==> config.mk <==
export PLATFORM = asap7
export DESIGN_NAME = gshare_bht_flat
export DESIGN_NICKNAME = d
export VERILOG_FILES = /design/src/rtl/gshare_bht_if.sv /design/src/rtl/gshare_bht.sv /design/src/flat_wrapper.sv
export SDC_FILE = /design/constraint.sdc
export NUM_CORES = 1
export LEC_CHECK = 0
export BUFFER_PORTS_ARGS = -buffer_cell BUFx4_ASAP7_75t_R
export CAP_MARGIN = 25
export CORE_AREA = 1 1 16.5 12.8
export CORNER = BC
export DETAILED_ROUTE_END_ITERATION = 8
export DIE_AREA = 0 0 17.5 13.8
export PLACE_DENSITY = 0.75
export SLEW_MARGIN = 5
export SYNTH_ARGS = -nofsm -noshare
export SYNTH_HDL_FRONTEND = slang
export SYNTH_SLANG_ARGS = --single-unit
==> constraint.sdc <==
# times in ps, capacitances in fF
create_clock -name clk -period 400 [get_ports clk]
set_input_delay 80 -clock clk [delete_from_list [all_inputs] [get_ports clk]]
set_output_delay 80 -clock clk [all_outputs]
set_load 1 [all_outputs]
==> src/rtl/gshare_bht_if.sv <==
// Predict/update/status bundle between fetch, branch resolution and gshare_bht.
// master = front/back end driving requests, slave = the predictor.
interface gshare_bht_if #(
   parameter int unsigned PC_W   = 9,
   parameter int unsigned HIST_W = 4,
   parameter int unsigned STAT_W = 32
);
   logic              gshare_en;
   logic              pred_valid;
   logic [PC_W-1:0]   pred_pc;
   logic              pred_out_valid;
   logic              pred_taken;
   logic [HIST_W-1:0] pred_hist;
   logic              upd_valid;
   logic [PC_W-1:0]   upd_pc;
   logic [HIST_W-1:0] upd_hist;
   logic              upd_taken;
   logic              upd_mispredict;
   logic [HIST_W-1:0] ghr;
   logic [STAT_W-1:0] stat_total;
   logic [STAT_W-1:0] stat_miss;

   modport master (
      output gshare_en, pred_valid, pred_pc, upd_valid, upd_pc, upd_hist, upd_taken,
      input  pred_out_valid, pred_taken, pred_hist, upd_mispredict, ghr, stat_total, stat_miss
   );

   modport slave (
      input  gshare_en, pred_valid, pred_pc, upd_valid, upd_pc, upd_hist, upd_taken,
      output pred_out_valid, pred_taken, pred_hist, upd_mispredict, ghr, stat_total, stat_miss
   );
endinterface

==> src/rtl/gshare_bht.sv <==
// Bimodal/gshare branch predictor: flop-based saturating counter table with
// independent predict and commit ports, committed global history and accuracy stats.
module gshare_bht #(
   parameter int unsigned PC_W   = 9,
   parameter int unsigned IDX_W  = 4,
   parameter int unsigned CTR_W  = 2,
   parameter int unsigned HIST_W = 4,
   parameter int unsigned STAT_W = 32
) (
   input  logic        clk,
   input  logic        reset,
   gshare_bht_if.slave bus
);
   localparam int unsigned      DEPTH    = 1 << IDX_W;
   localparam logic [CTR_W-1:0] CTR_INIT = CTR_W'((64'd1 << (CTR_W - 1)) - 64'd1);
   localparam logic [CTR_W-1:0] CTR_MAX  = '1;

   logic [CTR_W-1:0]  ctr_q [DEPTH];
   logic [HIST_W-1:0] ghr_q;
   logic [HIST_W-1:0] pred_hist_q;
   logic              pred_vld_q;
   logic              pred_taken_q;
   logic              miss_q;
   logic [STAT_W-1:0] total_q;
   logic [STAT_W-1:0] miss_cnt_q;

   logic [IDX_W-1:0]  pred_idx;
   logic [IDX_W-1:0]  upd_idx;
   logic [CTR_W-1:0]  upd_old;
   logic [CTR_W-1:0]  upd_new;
   logic              upd_miss;

   function automatic logic [IDX_W-1:0] make_idx(input logic [PC_W-1:0]   pc,
                                                 input logic [HIST_W-1:0] hist,
                                                 input logic              gs);
      logic [IDX_W-1:0] hx;
      hx = gs ? IDX_W'(hist) : '0;
      return pc[IDX_W-1:0] ^ hx;
   endfunction

   always_comb begin
      pred_idx = make_idx(bus.pred_pc, ghr_q, bus.gshare_en);
      // Update index uses the returned history snapshot, not the live ghr.
      upd_idx  = make_idx(bus.upd_pc, bus.upd_hist, bus.gshare_en);
      upd_old  = ctr_q[upd_idx];
      upd_new  = upd_old;
      if (bus.upd_taken) begin
         if (upd_old != CTR_MAX) upd_new = upd_old + CTR_W'(1);
      end else begin
         if (upd_old != '0) upd_new = upd_old - CTR_W'(1);
      end
      upd_miss = upd_old[CTR_W-1] != bus.upd_taken;
   end

   always_ff @(posedge clk or posedge reset) begin
      if (reset) begin
         for (int unsigned i = 0; i < DEPTH; i++) ctr_q[i] <= CTR_INIT;
         ghr_q        <= '0;
         pred_vld_q   <= 1'b0;
         pred_taken_q <= 1'b0;
         pred_hist_q  <= '0;
         miss_q       <= 1'b0;
         total_q      <= '0;
         miss_cnt_q   <= '0;
      end else begin
         pred_vld_q <= bus.pred_valid;
         if (bus.pred_valid) begin
            pred_taken_q <= ctr_q[pred_idx][CTR_W-1];
            pred_hist_q  <= ghr_q;
         end
         miss_q <= bus.upd_valid && upd_miss;
         if (bus.upd_valid) begin
            ctr_q[upd_idx] <= upd_new;
            // Truncating the concatenation drops the oldest bit; also covers HIST_W == 1.
            ghr_q <= HIST_W'({ghr_q, bus.upd_taken});
            if (total_q != '1) total_q <= total_q + STAT_W'(1);
            if (upd_miss && (miss_cnt_q != '1)) miss_cnt_q <= miss_cnt_q + STAT_W'(1);
         end
      end
   end

   assign bus.pred_out_valid = pred_vld_q;
   assign bus.pred_taken     = pred_taken_q;
   assign bus.pred_hist      = pred_hist_q;
   assign bus.upd_mispredict = miss_q;
   assign bus.ghr            = ghr_q;
   assign bus.stat_total     = total_q;
   assign bus.stat_miss      = miss_cnt_q;
endmodule

==> src/flat_wrapper.sv <==
// flat-port wrapper written by rule: the top's interface ports become plain ports
module gshare_bht_flat 
#(
   parameter int unsigned PC_W   = 9,
   parameter int unsigned IDX_W  = 4,
   parameter int unsigned CTR_W  = 2,
   parameter int unsigned HIST_W = 4,
   parameter int unsigned STAT_W = 32
)
  (clk, reset, bus_gshare_en, bus_pred_valid, bus_pred_pc, bus_upd_valid, bus_upd_pc, bus_upd_hist, bus_upd_taken, bus_pred_out_valid, bus_pred_taken, bus_pred_hist, bus_upd_mispredict, bus_ghr, bus_stat_total, bus_stat_miss);
  gshare_bht_if #(.PC_W(PC_W), .HIST_W(HIST_W), .STAT_W(STAT_W)) bus_i ();
  input  logic clk;
  input  logic reset;
  input wire logic [$bits(bus_i.gshare_en)-1:0] bus_gshare_en;
  input wire logic [$bits(bus_i.pred_valid)-1:0] bus_pred_valid;
  input wire logic [$bits(bus_i.pred_pc)-1:0] bus_pred_pc;
  input wire logic [$bits(bus_i.upd_valid)-1:0] bus_upd_valid;
  input wire logic [$bits(bus_i.upd_pc)-1:0] bus_upd_pc;
  input wire logic [$bits(bus_i.upd_hist)-1:0] bus_upd_hist;
  input wire logic [$bits(bus_i.upd_taken)-1:0] bus_upd_taken;
  output wire logic [$bits(bus_i.pred_out_valid)-1:0] bus_pred_out_valid;
  output wire logic [$bits(bus_i.pred_taken)-1:0] bus_pred_taken;
  output wire logic [$bits(bus_i.pred_hist)-1:0] bus_pred_hist;
  output wire logic [$bits(bus_i.upd_mispredict)-1:0] bus_upd_mispredict;
  output wire logic [$bits(bus_i.ghr)-1:0] bus_ghr;
  output wire logic [$bits(bus_i.stat_total)-1:0] bus_stat_total;
  output wire logic [$bits(bus_i.stat_miss)-1:0] bus_stat_miss;
  assign bus_i.gshare_en = bus_gshare_en;
  assign bus_i.pred_valid = bus_pred_valid;
  assign bus_i.pred_pc = bus_pred_pc;
  assign bus_i.upd_valid = bus_upd_valid;
  assign bus_i.upd_pc = bus_upd_pc;
  assign bus_i.upd_hist = bus_upd_hist;
  assign bus_i.upd_taken = bus_upd_taken;
  assign bus_pred_out_valid = bus_i.pred_out_valid;
  assign bus_pred_taken = bus_i.pred_taken;
  assign bus_pred_hist = bus_i.pred_hist;
  assign bus_upd_mispredict = bus_i.upd_mispredict;
  assign bus_ghr = bus_i.ghr;
  assign bus_stat_total = bus_i.stat_total;
  assign bus_stat_miss = bus_i.stat_miss;
  gshare_bht #(.PC_W(PC_W), .IDX_W(IDX_W), .CTR_W(CTR_W), .HIST_W(HIST_W), .STAT_W(STAT_W)) u_core (.clk(clk), .reset(reset), .bus(bus_i));
endmodule
Word-level counts from Yosys, hierarchy flattened
Index checks and enable logic that the tools add are counted.
{"block": "classes", "mux": 14, "multipliers": 0, "n_lt_le_gt_ge": 3, "n_eq_ne": 4, "reduce_logical": 6, "n_shift": 0, "div_mod_pow": 0, "add_sub_neg": 4, "bitwise_logic": 4}
{"op": "$add 32x1->32 const B", "n": 2}
{"op": "$ne 32x32->1 const B", "n": 2}
{"op": "$bwmux 32", "n": 1}
{"op": "$bmux 2 s4", "n": 2}
{"op": "$mux 2", "n": 8}
{"op": "$ge 5x5->1 const B", "n": 2}
{"op": "$not 4->5", "n": 2}
{"op": "$demux 2 s4", "n": 1}
{"op": "$mux 4", "n": 2}
{"op": "$xor 4x4->4", "n": 2}
{"op": "$lt 5x1->1 const B", "n": 1}
{"op": "$reduce_and 2->1", "n": 2}
{"op": "$logic_and 1x1->1", "n": 3}
{"op": "$add 2x1->2 const B", "n": 1}
{"op": "$ne 2x2->1 const B", "n": 1}
{"op": "$reduce_bool 2->1", "n": 1}
{"op": "$sub 2x1->2 const B", "n": 1}
{"op": "$ne 1x1->1", "n": 1}
{"block": "word_totals", "elab_cells": 58, "romBits": 0, "n_memories": 0, "out_inout_bits": 75, "mem_bits_rw": 0, "regBits": 107, "latch_bits": 0}

Longest topological paths before layout
Gate-level depths: netlist of run 1.
{"block": "logic_depth", "word_depth": 10, "mapped_depth": 13, "mapped_depth_nobuf": 10}

Worst setup path after synthesis of run 1
OpenSTA, ideal clock, no wires.
{"block": "synth_timing", "kind": "input to register", "from": "in bus_upd_hist[1]", "to": "reg u_core.miss_cnt_q[17], in the netlist u_core.bus.stat_miss[17]", "slack_ps": 33.6, "t_arrival_ps": 351.2, "path_stages": 13, "path_buffers": 3, "required_ps": 384.8, "setup_ps": 15.2, "path_cell_list": "BUFx3 NAND2x2 XNOR2x2 BUFx3 OR3x1 OA211x2 AO21x1 AND4x2 XNOR2x1 OR3x2 BUFx6f OR5x1 AOI21x1"}
{"block": "synth_between", "elab_chain_cells": 9}
{"item": "start: declaration", "line": "flat_wrapper.sv:19", "source": "input wire logic [$bits(bus_i.upd_hist)-1:0] bus_upd_hist;"}
{"item": "$mux 4", "line": "gshare_bht.sv:37", "source": "hx = gs ? IDX_W'(hist) : '0;"}
{"item": "$xor 4x4->4", "line": "gshare_bht.sv:38", "source": "return pc[IDX_W-1:0] ^ hx;"}
{"item": "$not 4->5 (implied by the code)", "line": "gshare_bht.sv:45", "source": "upd_old = ctr_q[upd_idx];"}
{"item": "$bmux 2 s4", "line": "gshare_bht.sv:45"}
{"item": "$mux 2 (implied by the code) (2 in a row)", "line": "gshare_bht.sv:45"}
{"item": "$ne 1x1->1", "line": "gshare_bht.sv:52", "source": "upd_miss = upd_old[CTR_W-1] != bus.upd_taken;"}
{"item": "$logic_and 1x1->1", "line": "gshare_bht.sv:77", "source": "if (upd_miss && (miss_cnt_q != '1)) miss_cnt_q <= miss_cnt_q + STAT_W'(1);"}
{"item": "$reduce_and 2->1 (no line)"}
{"item": "end signal: assignment", "line": "gshare_bht.sv:77"}
{"item": "end: declaration", "line": "gshare_bht.sv:25", "source": "logic [STAT_W-1:0] miss_cnt_q;"}
No other way between the ends. The select of a mux whose other input is x is not followed.
A chain may end at the register's enable or synchronous reset.

Final worst setup path of run 1
{"block": "layout_timing", "from": "reg u_core.miss_cnt_q[1], in the netlist u_core.bus.stat_miss[1]", "to": "reg u_core.miss_cnt_q[6], in the netlist u_core.bus.stat_miss[6]"}
{"block": "layout_between", "elab_chain_cells": 3, "elab_cells_between_ends": 4, "classes_between": "add/sub (1); eq/ne (1); reduce/logical (2)"}
{"item": "branches (longest 3 deep; another with $add 32x1->32)"}
Several ways; the timed one is not identified.

==> results of run 1 <==
[cell type report]
type | count | area, µm² | area share (%)
multi-input combinational | 379 | 41.1 | 38.9
sequential | 107 | 40.6 | 38.3
timing repair buffer | 101 | 10.3 | 9.73
inverter | 108 | 4.74 | 4.48
tie | 107 | 4.68 | 4.42
tap | 86 | 2.51 | 2.37
clock buffer | 10 | 1.09 | 1.03
clock inverter | 6 | 0.802 | 0.758
[critical path, cell delays in order (launching register included)]
cell and delay (ps):
DFFASRHQNx1 58, OR4x1 35, OR2x2 24, OR4x1 36
OR4x1 36, OR3x1 30, OR3x2 33, NOR2x1 14
OR3x2 24, BUFx6f 20, OR3x1 17, XNOR2x2 21
[flip-flops by register name (all words and copies together), names as in the netlist]
name and cells:
u_core.bus.pred_taken 1, u_core.ctr_q 32, u_core.bus.upd_mispredict 1, u_core.bus.stat_total 32, u_core.bus.ghr 4, u_core.bus.pred_out_valid 1, u_core.bus.stat_miss 32, u_core.bus.pred_hist 4
[power by group]
group | switching (W) | total (W) | internal (W)
sequential | 0.000107 | 0.000604 | 0.000497
combinational | 0.000222 | 0.000508 | 0.000286
clock | 0.000143 | 0.000221 | 0.0000776
total | 0.000472 | 0.00133 | 0.000861
[metrics by stage]
stage	setup slack (ps)	util [%]	hold slack, ps	cell area, µm²	total power (W)
floorplan	23.4	-	37.7	92.7	0.000983
global placement	14.5	57.9	39.0	104	0.00112
detailed placement	10.4	57.9	40.5	104	0.00112
CTS	35.9	59.0	35.9	106	0.00134
global route	23.7	59.0	33.9	106	0.00138
finish	32.5	59.0	37.3	106	0.00133
[path summary, 6_finish.rpt]
| check | cells after the start | to | start |
|---|---|---|---|
| min in group asynchronous | 2 | u_core.ctr_q[11] | reset |
| worst max register to register | 11 | u_core.bus.stat_miss[6] | u_core.bus.stat_miss[1] |
| worst min-delay path | 1 | u_core.bus.pred_out_valid | bus_pred_valid |
| worst min register to register | 1 | u_core.bus.stat_total[31] | u_core.bus.stat_total[31] |
| max in group asynchronous | 3 | u_core.bus.stat_total[11] | reset |
| worst max-delay path | 11 | u_core.bus.stat_miss[6] | u_core.bus.stat_miss[1] |
[placed cells by master (no fill, tap or decap), types with 18 or more instances in the layout]
cell | Yosys | routed
OR3x1 | 40 | 40
OAI21x1 | 21 | 21
AO21x1 | 18 | 18
NOR2x1 | 28 | 28
BUFx4 | 0 | 101
OA211x2 | 18 | 18
XNOR2x2 | 45 | 45
INVx1 | 108 | 107
AND3x1 | 18 | 18
AND2x2 | 20 | 20
OR4x1 | 30 | 30
NAND2x1 | 47 | 47
TIEHIx1 | 1 | 107
DFFASRHQNx1 | 107 | 107
OA21x2 | 32 | 32
[logic make-up (layout without fill, tap and decap cells)]
| family | Yosys count | count (layout) | share of synthesized area [%] |
|---|---|---|---|
| other | 1 | 107 | 0.0497 |
| AND/OR/NAND/NOR | 211 | 211 | 22.1 |
| flip-flops | 107 | 107 | 46.1 |
| buffers and inverters | 127 | 225 | 7.16 |
| AO/OA/AOI/OAI | 106 | 106 | 13.2 |
| XOR/XNOR | 60 | 60 | 11.1 |
| adder cells (fa/ha/maj) | 2 | 2 | 0.298 |
[per-layer routing]
metal | GRT usage (%) | share of wire [%] | vias up
M7 | 0 | 0 | -
M6 | 0 | 0 | 0
M5 | 1.79 | 2.6 | 0
M4 | 2.69 | 9.3 | 56
M3 | 15.9 | 48 | 356
M2 | 21.1 | 40 | 3384
M1 | - | - | 2286
==> impl_metrics.env, run 1 <==
export IMPL_status="completed"
export IMPL_layoutNonFillerInstCount=904
export IMPL_root_buffer="BUFx4"
export IMPL_leakage_nw=57.4
export IMPL_gp_congestion=0.556
export IMPL_ys_warn_count=1
export IMPL_cts_clk_slew_worst_paths_ps=25
export IMPL_end_kind="flop"
export IMPL_relSlewSlack_pct=38.4
export IMPL_clock_sinks=107
export IMPL_synthesis_area_um2=88.0
export IMPL_hold_viol=0
export IMPL_grt_max_degree=49
export IMPL_synth_cells=614
export IMPL_tns_ps=0
export IMPL_place_hpwl_mm=1.28
export IMPL_area_delta_synth_final_pct=20.2
export IMPL_ys_top_cells_by_area="DFFASRHQNx1, XNOR2x2, INVx1"
export IMPL_arrival_ps=404
export IMPL_m3_length_um=783
export IMPL_cts_tree="built"
export IMPL_placed_cells=888
export IMPL_finalCritPeriodShare_pct=91.9
export IMPL_m4_wirelength_um=153
export IMPL_die_y_um=13.8
export IMPL_vias_per_cell=6.73
export IMPL_power_density_nw_per_um2=12600
export IMPL_start_util_pct=49.1
export IMPL_vdd_ir_drop_max_mv=5.60
export IMPL_final_max_slew_violation_count=0
export IMPL_floorplan_rows=43
export IMPL_n_antenna_cell=0
export IMPL_die_area_um2=242
export IMPL_coreArea_um2=179
export IMPL_nNetsFinal=841
export IMPL_synth_area_leader_cell="DFFASRHQNx1"
export IMPL_hold_class="input port to flop"
export IMPL_critPathRequiredTime_ps=437
export IMPL_setup_viol=0
export IMPL_wirelength_mm=1.65
export IMPL_synthMostInstantiatedCell="INVx1"
export IMPL_wl_m2_um=665
export IMPL_clockBufferDepth=2
export IMPL_maxCapViolations=0
export IMPL_drc=0
export IMPL_routed_via_count=6082
export IMPL_drt_iter0_markers=165
export IMPL_critPathKind="flop to flop"
export IMPL_tightest_slew_ps=197
export IMPL_synth_distinct_cells=33
export IMPL_synth_seq_area_share_pct=46.1
export IMPL_hold_buffers=0
export IMPL_syn_avg_cell_area_um2=0.143
export IMPL_cts_max_level=3
export IMPL_crit_path_max_fanout=11
export IMPL_clk_latency_ps=51
export IMPL_drive_above_1_share_pct=30.9
export IMPL_ys_seq_elements=107
export IMPL_detail_route_wl_per_cell_um=1.82
export IMPL_die_w_um=17.5
export IMPL_start_kind="flop"
export IMPL_ant_nets=0
export IMPL_synth_top_area_share_pct=46.1
export IMPL_grt_usage_pct=8.40
export IMPL_skew_ps=4.61
export IMPL_synthArstFlopShare_pct=100
export IMPL_min_period_ps=367
export IMPL_fill_cells=943
export IMPL_cts_buffers=9
export IMPL_grt_pass1_wl_mm=2.70
export IMPL_cts_setup_buffers=0
export IMPL_synth_ff_type="DFFASRHQNx1"
export IMPL_synth_common_cells="INVx1, DFFASRHQNx1, NAND2x1"
export IMPL_io_pin_count=103
export IMPL_regToRegSetupSlack_ps=33
export IMPL_dr_pass1_iters=4
export IMPL_grt_pass1_vias=5635
export IMPL_cts_resized=0
export IMPL_io_buffers=92
export IMPL_grt_ovfl_total=0
export IMPL_fmax_mhz=2720
export IMPL_rsz0062_at_grt="no"
No activity file was read; power rests on OpenSTA's default activity.
==> run 2: changes to the inputs <==
CTS_BUF_LIST = BUFx2_ASAP7_75t_R   (was unset)
PLACE_DENSITY = 0.78   (was 0.75)
clock period = 330 ps   (was 400 ps; I/O delays follow)
==> run 2 against run 1 <==
  * Largest power group unchanged
  * Largest cell class unchanged
  * Sequential cell count is the same
  * Critical path depth stayed put
  * Register-to-register slack lost 29 ps
==> impl_metrics.env, run 2 (synthesized netlist as in run 1, its figures left out) <==
export IMPL_final_cell_mix="DFFASRHQNx1, TIEHIx1, INVx1"
export IMPL_crit_path_max_fanout=8
export IMPL_root_buffer="BUFx2"
export IMPL_clockBufferDepth=2
export IMPL_fill_cells=939
export IMPL_io_pin_count=103
export IMPL_drt_iter0_markers=163
export IMPL_cts_resized=0
export IMPL_cts_max_level=3
export IMPL_finalHoldWorstSlack_ps=18.2
export IMPL_place_hpwl_mm=1.30
export IMPL_start_util_pct=49.1
export IMPL_fmax_mhz=3060
export IMPL_cts_clk_slew_worst_paths_ps=39
export IMPL_drc=0
export IMPL_finalWorstSetupSlack_ps=3.21
export IMPL_area_delta_synth_final_pct=25.0
export IMPL_relSlewSlack_pct=50.8
export IMPL_grt_max_degree=42
export IMPL_start_kind="flop"
export IMPL_setup_viol=0
export IMPL_cts_tree="built"
export IMPL_total_power_w=0.00163
export IMPL_final_max_slew_violation_count=0
export IMPL_grt_pass1_vias=5634
export IMPL_slowest_stage="DFFASRHQNx1"
export IMPL_drive_above_1_share_pct=35.3
export IMPL_wl_m2_um=674
export IMPL_cts_buffers=9
export IMPL_wirelength_mm=1.65
export IMPL_detail_route_wl_per_cell_um=1.73
export IMPL_floorplan_rows=43
export IMPL_slowest_delay_ps=49
export IMPL_maxCapViolations=0
export IMPL_crit_chain="OR4x1, OR2x2, OR4x1, OR4x1, OR3x2, OR3x2, NOR2x1, OR3x2, BUFx6f, OR3x1, XNOR2x2"
export IMPL_grt_pass1_wl_mm=2.71
export IMPL_gp_congestion=0.553
export IMPL_n_antenna_cell=0
export IMPL_die_area_um2=242
export IMPL_stdcell_area_um2=110
export IMPL_die_w_um=17.5
export IMPL_leakage_nw=61.8
export IMPL_die_y_um=13.8
export IMPL_dr_pass1_iters=3
export IMPL_io_buffers=92
export IMPL_power_density_nw_per_um2=14800
export IMPL_arrival_ps=366
export IMPL_grt_ovfl_total=0
export IMPL_coreArea_um2=179
export IMPL_critPathRequiredTime_ps=369
export IMPL_finalCritPeriodShare_pct=99.0
export IMPL_skew_ps=5.92
export IMPL_tns_ps=0
export IMPL_grt_usage_pct=8.48
export IMPL_hold_class="input port to flop"
export IMPL_dpl_instance_area_um2=108
export IMPL_vias_per_cell=6.52
export IMPL_nNetsFinal=890
export IMPL_vdd_ir_drop_max_mv=6.80
export IMPL_m4_wirelength_um=165
export IMPL_min_period_ps=327
export IMPL_end_kind="flop"
export IMPL_m3_length_um=768
export IMPL_ant_nets=0
export IMPL_clk_latency_ps=53
export IMPL_status="completed"
export IMPL_tightest_slew_ps=158
export IMPL_hold_viol=0
export IMPL_dp_worst_setup_slack_ps=-22.8
export IMPL_critPathKind="flop to flop"
export IMPL_routed_via_count=6215
export IMPL_clock_sinks=107
run 2: cell types whose count changed in the layout (fill, tap and decap cells not counted), sizes merged:
cell / before / now
BUF: 111 / 161
INV: 113 / 112
run 2: routing by layer:
layer	vias up	track usage [%]	share of wire, %
M1	2381	-	-
M2	3436	21.9	41
M3	339	15.8	47
M4	59	2.57	10
M5	0	1.60	2.3
M6	0	0	0
M7	-	0	0
run 2: metrics by stage:
| step | instances | utilization [%] |
|---|---|---|
| global placement | 929 | 60.2 |
| floorplan | 720 | - |
| CTS | 946 | 61.0 |
| finish | 953 | 61.4 |
| global route | 953 | 61.4 |
| detailed placement | 929 | 60.2 |
run 2: critical path: cells and delay by family, from the launching register on:
family	cells	cell delay [ps]
DFF	1	49
and+or+nand+nor	9	223
buffers and inverters	1	17
xor gates and xnor gates	1	22
run 2: final timing paths:
check | startpoint | endpoint | slack (ps) | cells after the start
hold reg to reg | u_core.bus.stat_total[31] | u_core.bus.stat_total[31] | 40 | 1
min in group asynchronous | reset | u_core.bus.pred_taken | 48 | 2
setup / recovery | u_core.bus.stat_miss[0] | u_core.bus.stat_miss[6] | 3 | 11
setup reg to reg | u_core.bus.stat_miss[0] | u_core.bus.stat_miss[6] | 3 | 11
hold / removal | bus_pred_valid | u_core.bus.pred_out_valid | 18 | 1
max in group asynchronous | reset | u_core.bus.stat_total[8] | 201 | 3
run 2: layout make-up:
class                           count  area, µm²  area share, %
Multi-Input combinational cell    379       41.3           37.6
Sequential cell                   107       40.6           36.9
Timing Repair Buffer              150       14.7           13.4
Inverter                          108       4.75           4.32
Tie cell                          107       4.68           4.25
Tap cell                           86       2.51           2.28
Clock buffer                       11      0.802          0.729
Clock inverter                      5      0.671          0.610
run 2: power by group:
| part | switching, W | internal (W) |
|---|---|---|
| sequential | 0.000119 | 0.000603 |
| combinational | 0.000292 | 0.000395 |
| clock | 0.000167 | 0.0000569 |
run 2: repair_timing:
item                                    in CTS  in global routing
endpoints found under the setup margin       4                 12
hold buffers                                 0                  0
cloned                                       0                  1
setup buffers                                1                  6
pin swaps                                    0                  6
==> run 3: changes to the inputs <==
CORE_AREA = 1.5 1.5 17 13.3   (was 1 1 16.5 12.8)
DIE_AREA = 0 0 18.5 14.8   (was 0 0 17.5 13.8)
==> run 3 against run 2 <==
  * First-iteration DRC count shrank 12%
  * Hold slack lost 1.9 ps
  * Clock skew grew 0.22 ps
  * Non-clock buffer count shrank 8
  * Sequential share of layout area grew 0.34 points
  * Critical path depth grew 1
  * Setup slack gained 4.2 ps
  * Fmax grew 1.3%
  * Sequential cell count is the same
  * Total power shrank 0.84%
  * Largest cell class unchanged
==> impl_metrics.env, run 3 (synthesized netlist as in run 1, its figures left out) <==
export IMPL_status="completed"
export IMPL_die_y_um=14.8
export IMPL_drc=0
export IMPL_tightest_slew_ps=144
export IMPL_end_kind="flop"
export IMPL_cts_resized=0
export IMPL_start_util_pct=49.1
export IMPL_root_buffer="BUFx2"
export IMPL_place_hpwl_mm=1.36
export IMPL_clk_latency_ps=53
export IMPL_grt_pass1_vias=5697
export IMPL_ant_nets=0
export IMPL_dr_pass1_iters=3
export IMPL_grt_usage_pct=7.68
export IMPL_relSlewSlack_pct=55.1
export IMPL_grt_max_degree=39
export IMPL_hold_viol=0
export IMPL_die_w_um=18.5
export IMPL_regToRegEndpoint="u_core.bus.stat_miss[18]"
export IMPL_wirelength_mm=1.71
export IMPL_crit_end="u_core.bus.stat_miss[18]"
export IMPL_r2r_start="u_core.bus.stat_miss[1]"
export IMPL_io_pin_count=103
export IMPL_clock_sinks=107
export IMPL_vdd_ir_drop_max_mv=6.94
export IMPL_tns_ps=0
export IMPL_gp_congestion=0.544
export IMPL_rsz0062_at_grt="no"
export IMPL_skew_ps=6.14
export IMPL_post_route_util_pct=60.8
export IMPL_drive_above_1_share_pct=34.6
export IMPL_grt_pass1_wl_mm=2.77
export IMPL_cts_clk_slew_worst_paths_ps=39
export IMPL_hold_class="input port to flop"
export IMPL_drt_iter0_markers=143
export IMPL_cts_tree="built"
export IMPL_area_delta_synth_final_pct=23.9
export IMPL_nNetsFinal=882
export IMPL_finalCritPeriodShare_pct=97.7
export IMPL_hold_buffers=0
export IMPL_floorplan_rows=43
export IMPL_die_area_um2=274
export IMPL_grt_ovfl_total=0
export IMPL_start_kind="flop"
export IMPL_reg2reg_depth=12
export IMPL_crit_path_max_fanout=12
export IMPL_cts_buffers=9
export IMPL_io_buffers=92
export IMPL_dp_worst_setup_slack_ps=-20.1
export IMPL_fmax_mhz=3100
export IMPL_routed_via_count=6230
export IMPL_cts_max_level=3
export IMPL_finalWorstSetupSlack_ps=7.45
export IMPL_critPathRequiredTime_ps=368
export IMPL_n_antenna_cell=0
export IMPL_clockBufferDepth=2
export IMPL_coreArea_um2=179
export IMPL_setup_viol=0
export IMPL_final_max_slew_violation_count=0
export IMPL_leakage_nw=60.9
export IMPL_power_density_nw_per_um2=14800
export IMPL_regToRegSetupSlack_ps=7
export IMPL_arrival_ps=361
export IMPL_maxCapViolations=0
export IMPL_cp_startpoint="u_core.bus.stat_miss[1]"
export IMPL_detail_route_wl_per_cell_um=1.81
export IMPL_min_period_ps=323
export IMPL_final_cell_mix="DFFASRHQNx1, TIEHIx1, INVx1"
export IMPL_vias_per_cell=6.60
export IMPL_critPathKind="flop to flop"
run 3: cell count changes in the layout (fill, tap and decap cells not counted):
cell,change
INVx5,+3
INVx2,+2
BUFx2,-3
BUFx3,-7
INVx4,-1
CKINVDCx6p67,-1
INVx3,-2
run 3: final cells by class:
type                            count  area, µm²
Tie cell                          107       4.68
Clock buffer                        9      0.656
Tap cell                           86       2.51
Inverter                          108       4.75
Clock inverter                      6      0.510
Fill cell                         941       70.3
Multi-Input combinational cell    379       41.3
Sequential cell                   107       40.6
Timing Repair Buffer              142       14.1
run 3: metal layers:
layer	vias up	GRT usage [%]	routed length [µm]
M2	3443	18.8	678
M5	0	1.54	40
M1	2364	-	-
M3	363	14.6	814
M4	60	2.69	172
M6	0	0	0
M7	-	0	0
run 3: critical path: stages (launching register included):
cell,delay [ps]
DFFASRHQNx1,49
OR4x1,31
OR2x2,20
OR4x1,29
OR4x1,30
OR3x2,26
OR3x2,31
NOR2x1,14
OR3x2,20
BUFx6f,17
BUFx3,18
NOR2x2,10
XNOR2x1,10
run 3: what timing repair did:
action | in CTS | in global routing
endpoints found under the setup margin | 1 | 5
pin swaps | 0 | 1
setup buffers | 1 | 1
run 3: per-stage QoR:
stage | power, W | hold WS [ps] | std cells | instance area, µm²
2_1_floorplan | 0.00119 | 37.7 | 720 | 93.2
3_3_place_gp | 0.00140 | 38.9 | 927 | 108
3_5_place_dp | 0.00141 | 39.3 | 927 | 108
4_1_cts | 0.00162 | 14.6 | 943 | 109
5_1_grt | 0.00168 | 11.5 | 944 | 109
6_report | 0.00162 | 16.3 | 944 | 109
run 3: report_power, final:
group | internal, W | switching, W
clock | 0.0000502 | 0.000167
combinational | 0.000388 | 0.000291
sequential | 0.000603 | 0.000120
run 3: how the worst min path moves through the flow:
stage	endpoint	cells after the start	startpoint	slack [ps]
2_1_floorplan	u_core.bus.stat_miss[31]	1	u_core.bus.stat_miss[31]	38
3_3_place_gp	u_core.bus.stat_miss[31]	1	u_core.bus.stat_miss[31]	39
3_5_place_dp	u_core.bus.stat_miss[31]	1	u_core.bus.stat_miss[31]	39
4_1_cts	u_core.bus.pred_out_valid	1	bus_pred_valid	15
5_1_grt	u_core.bus.pred_out_valid	1	bus_pred_valid	12
6_report	u_core.bus.pred_out_valid	1	bus_pred_valid	16
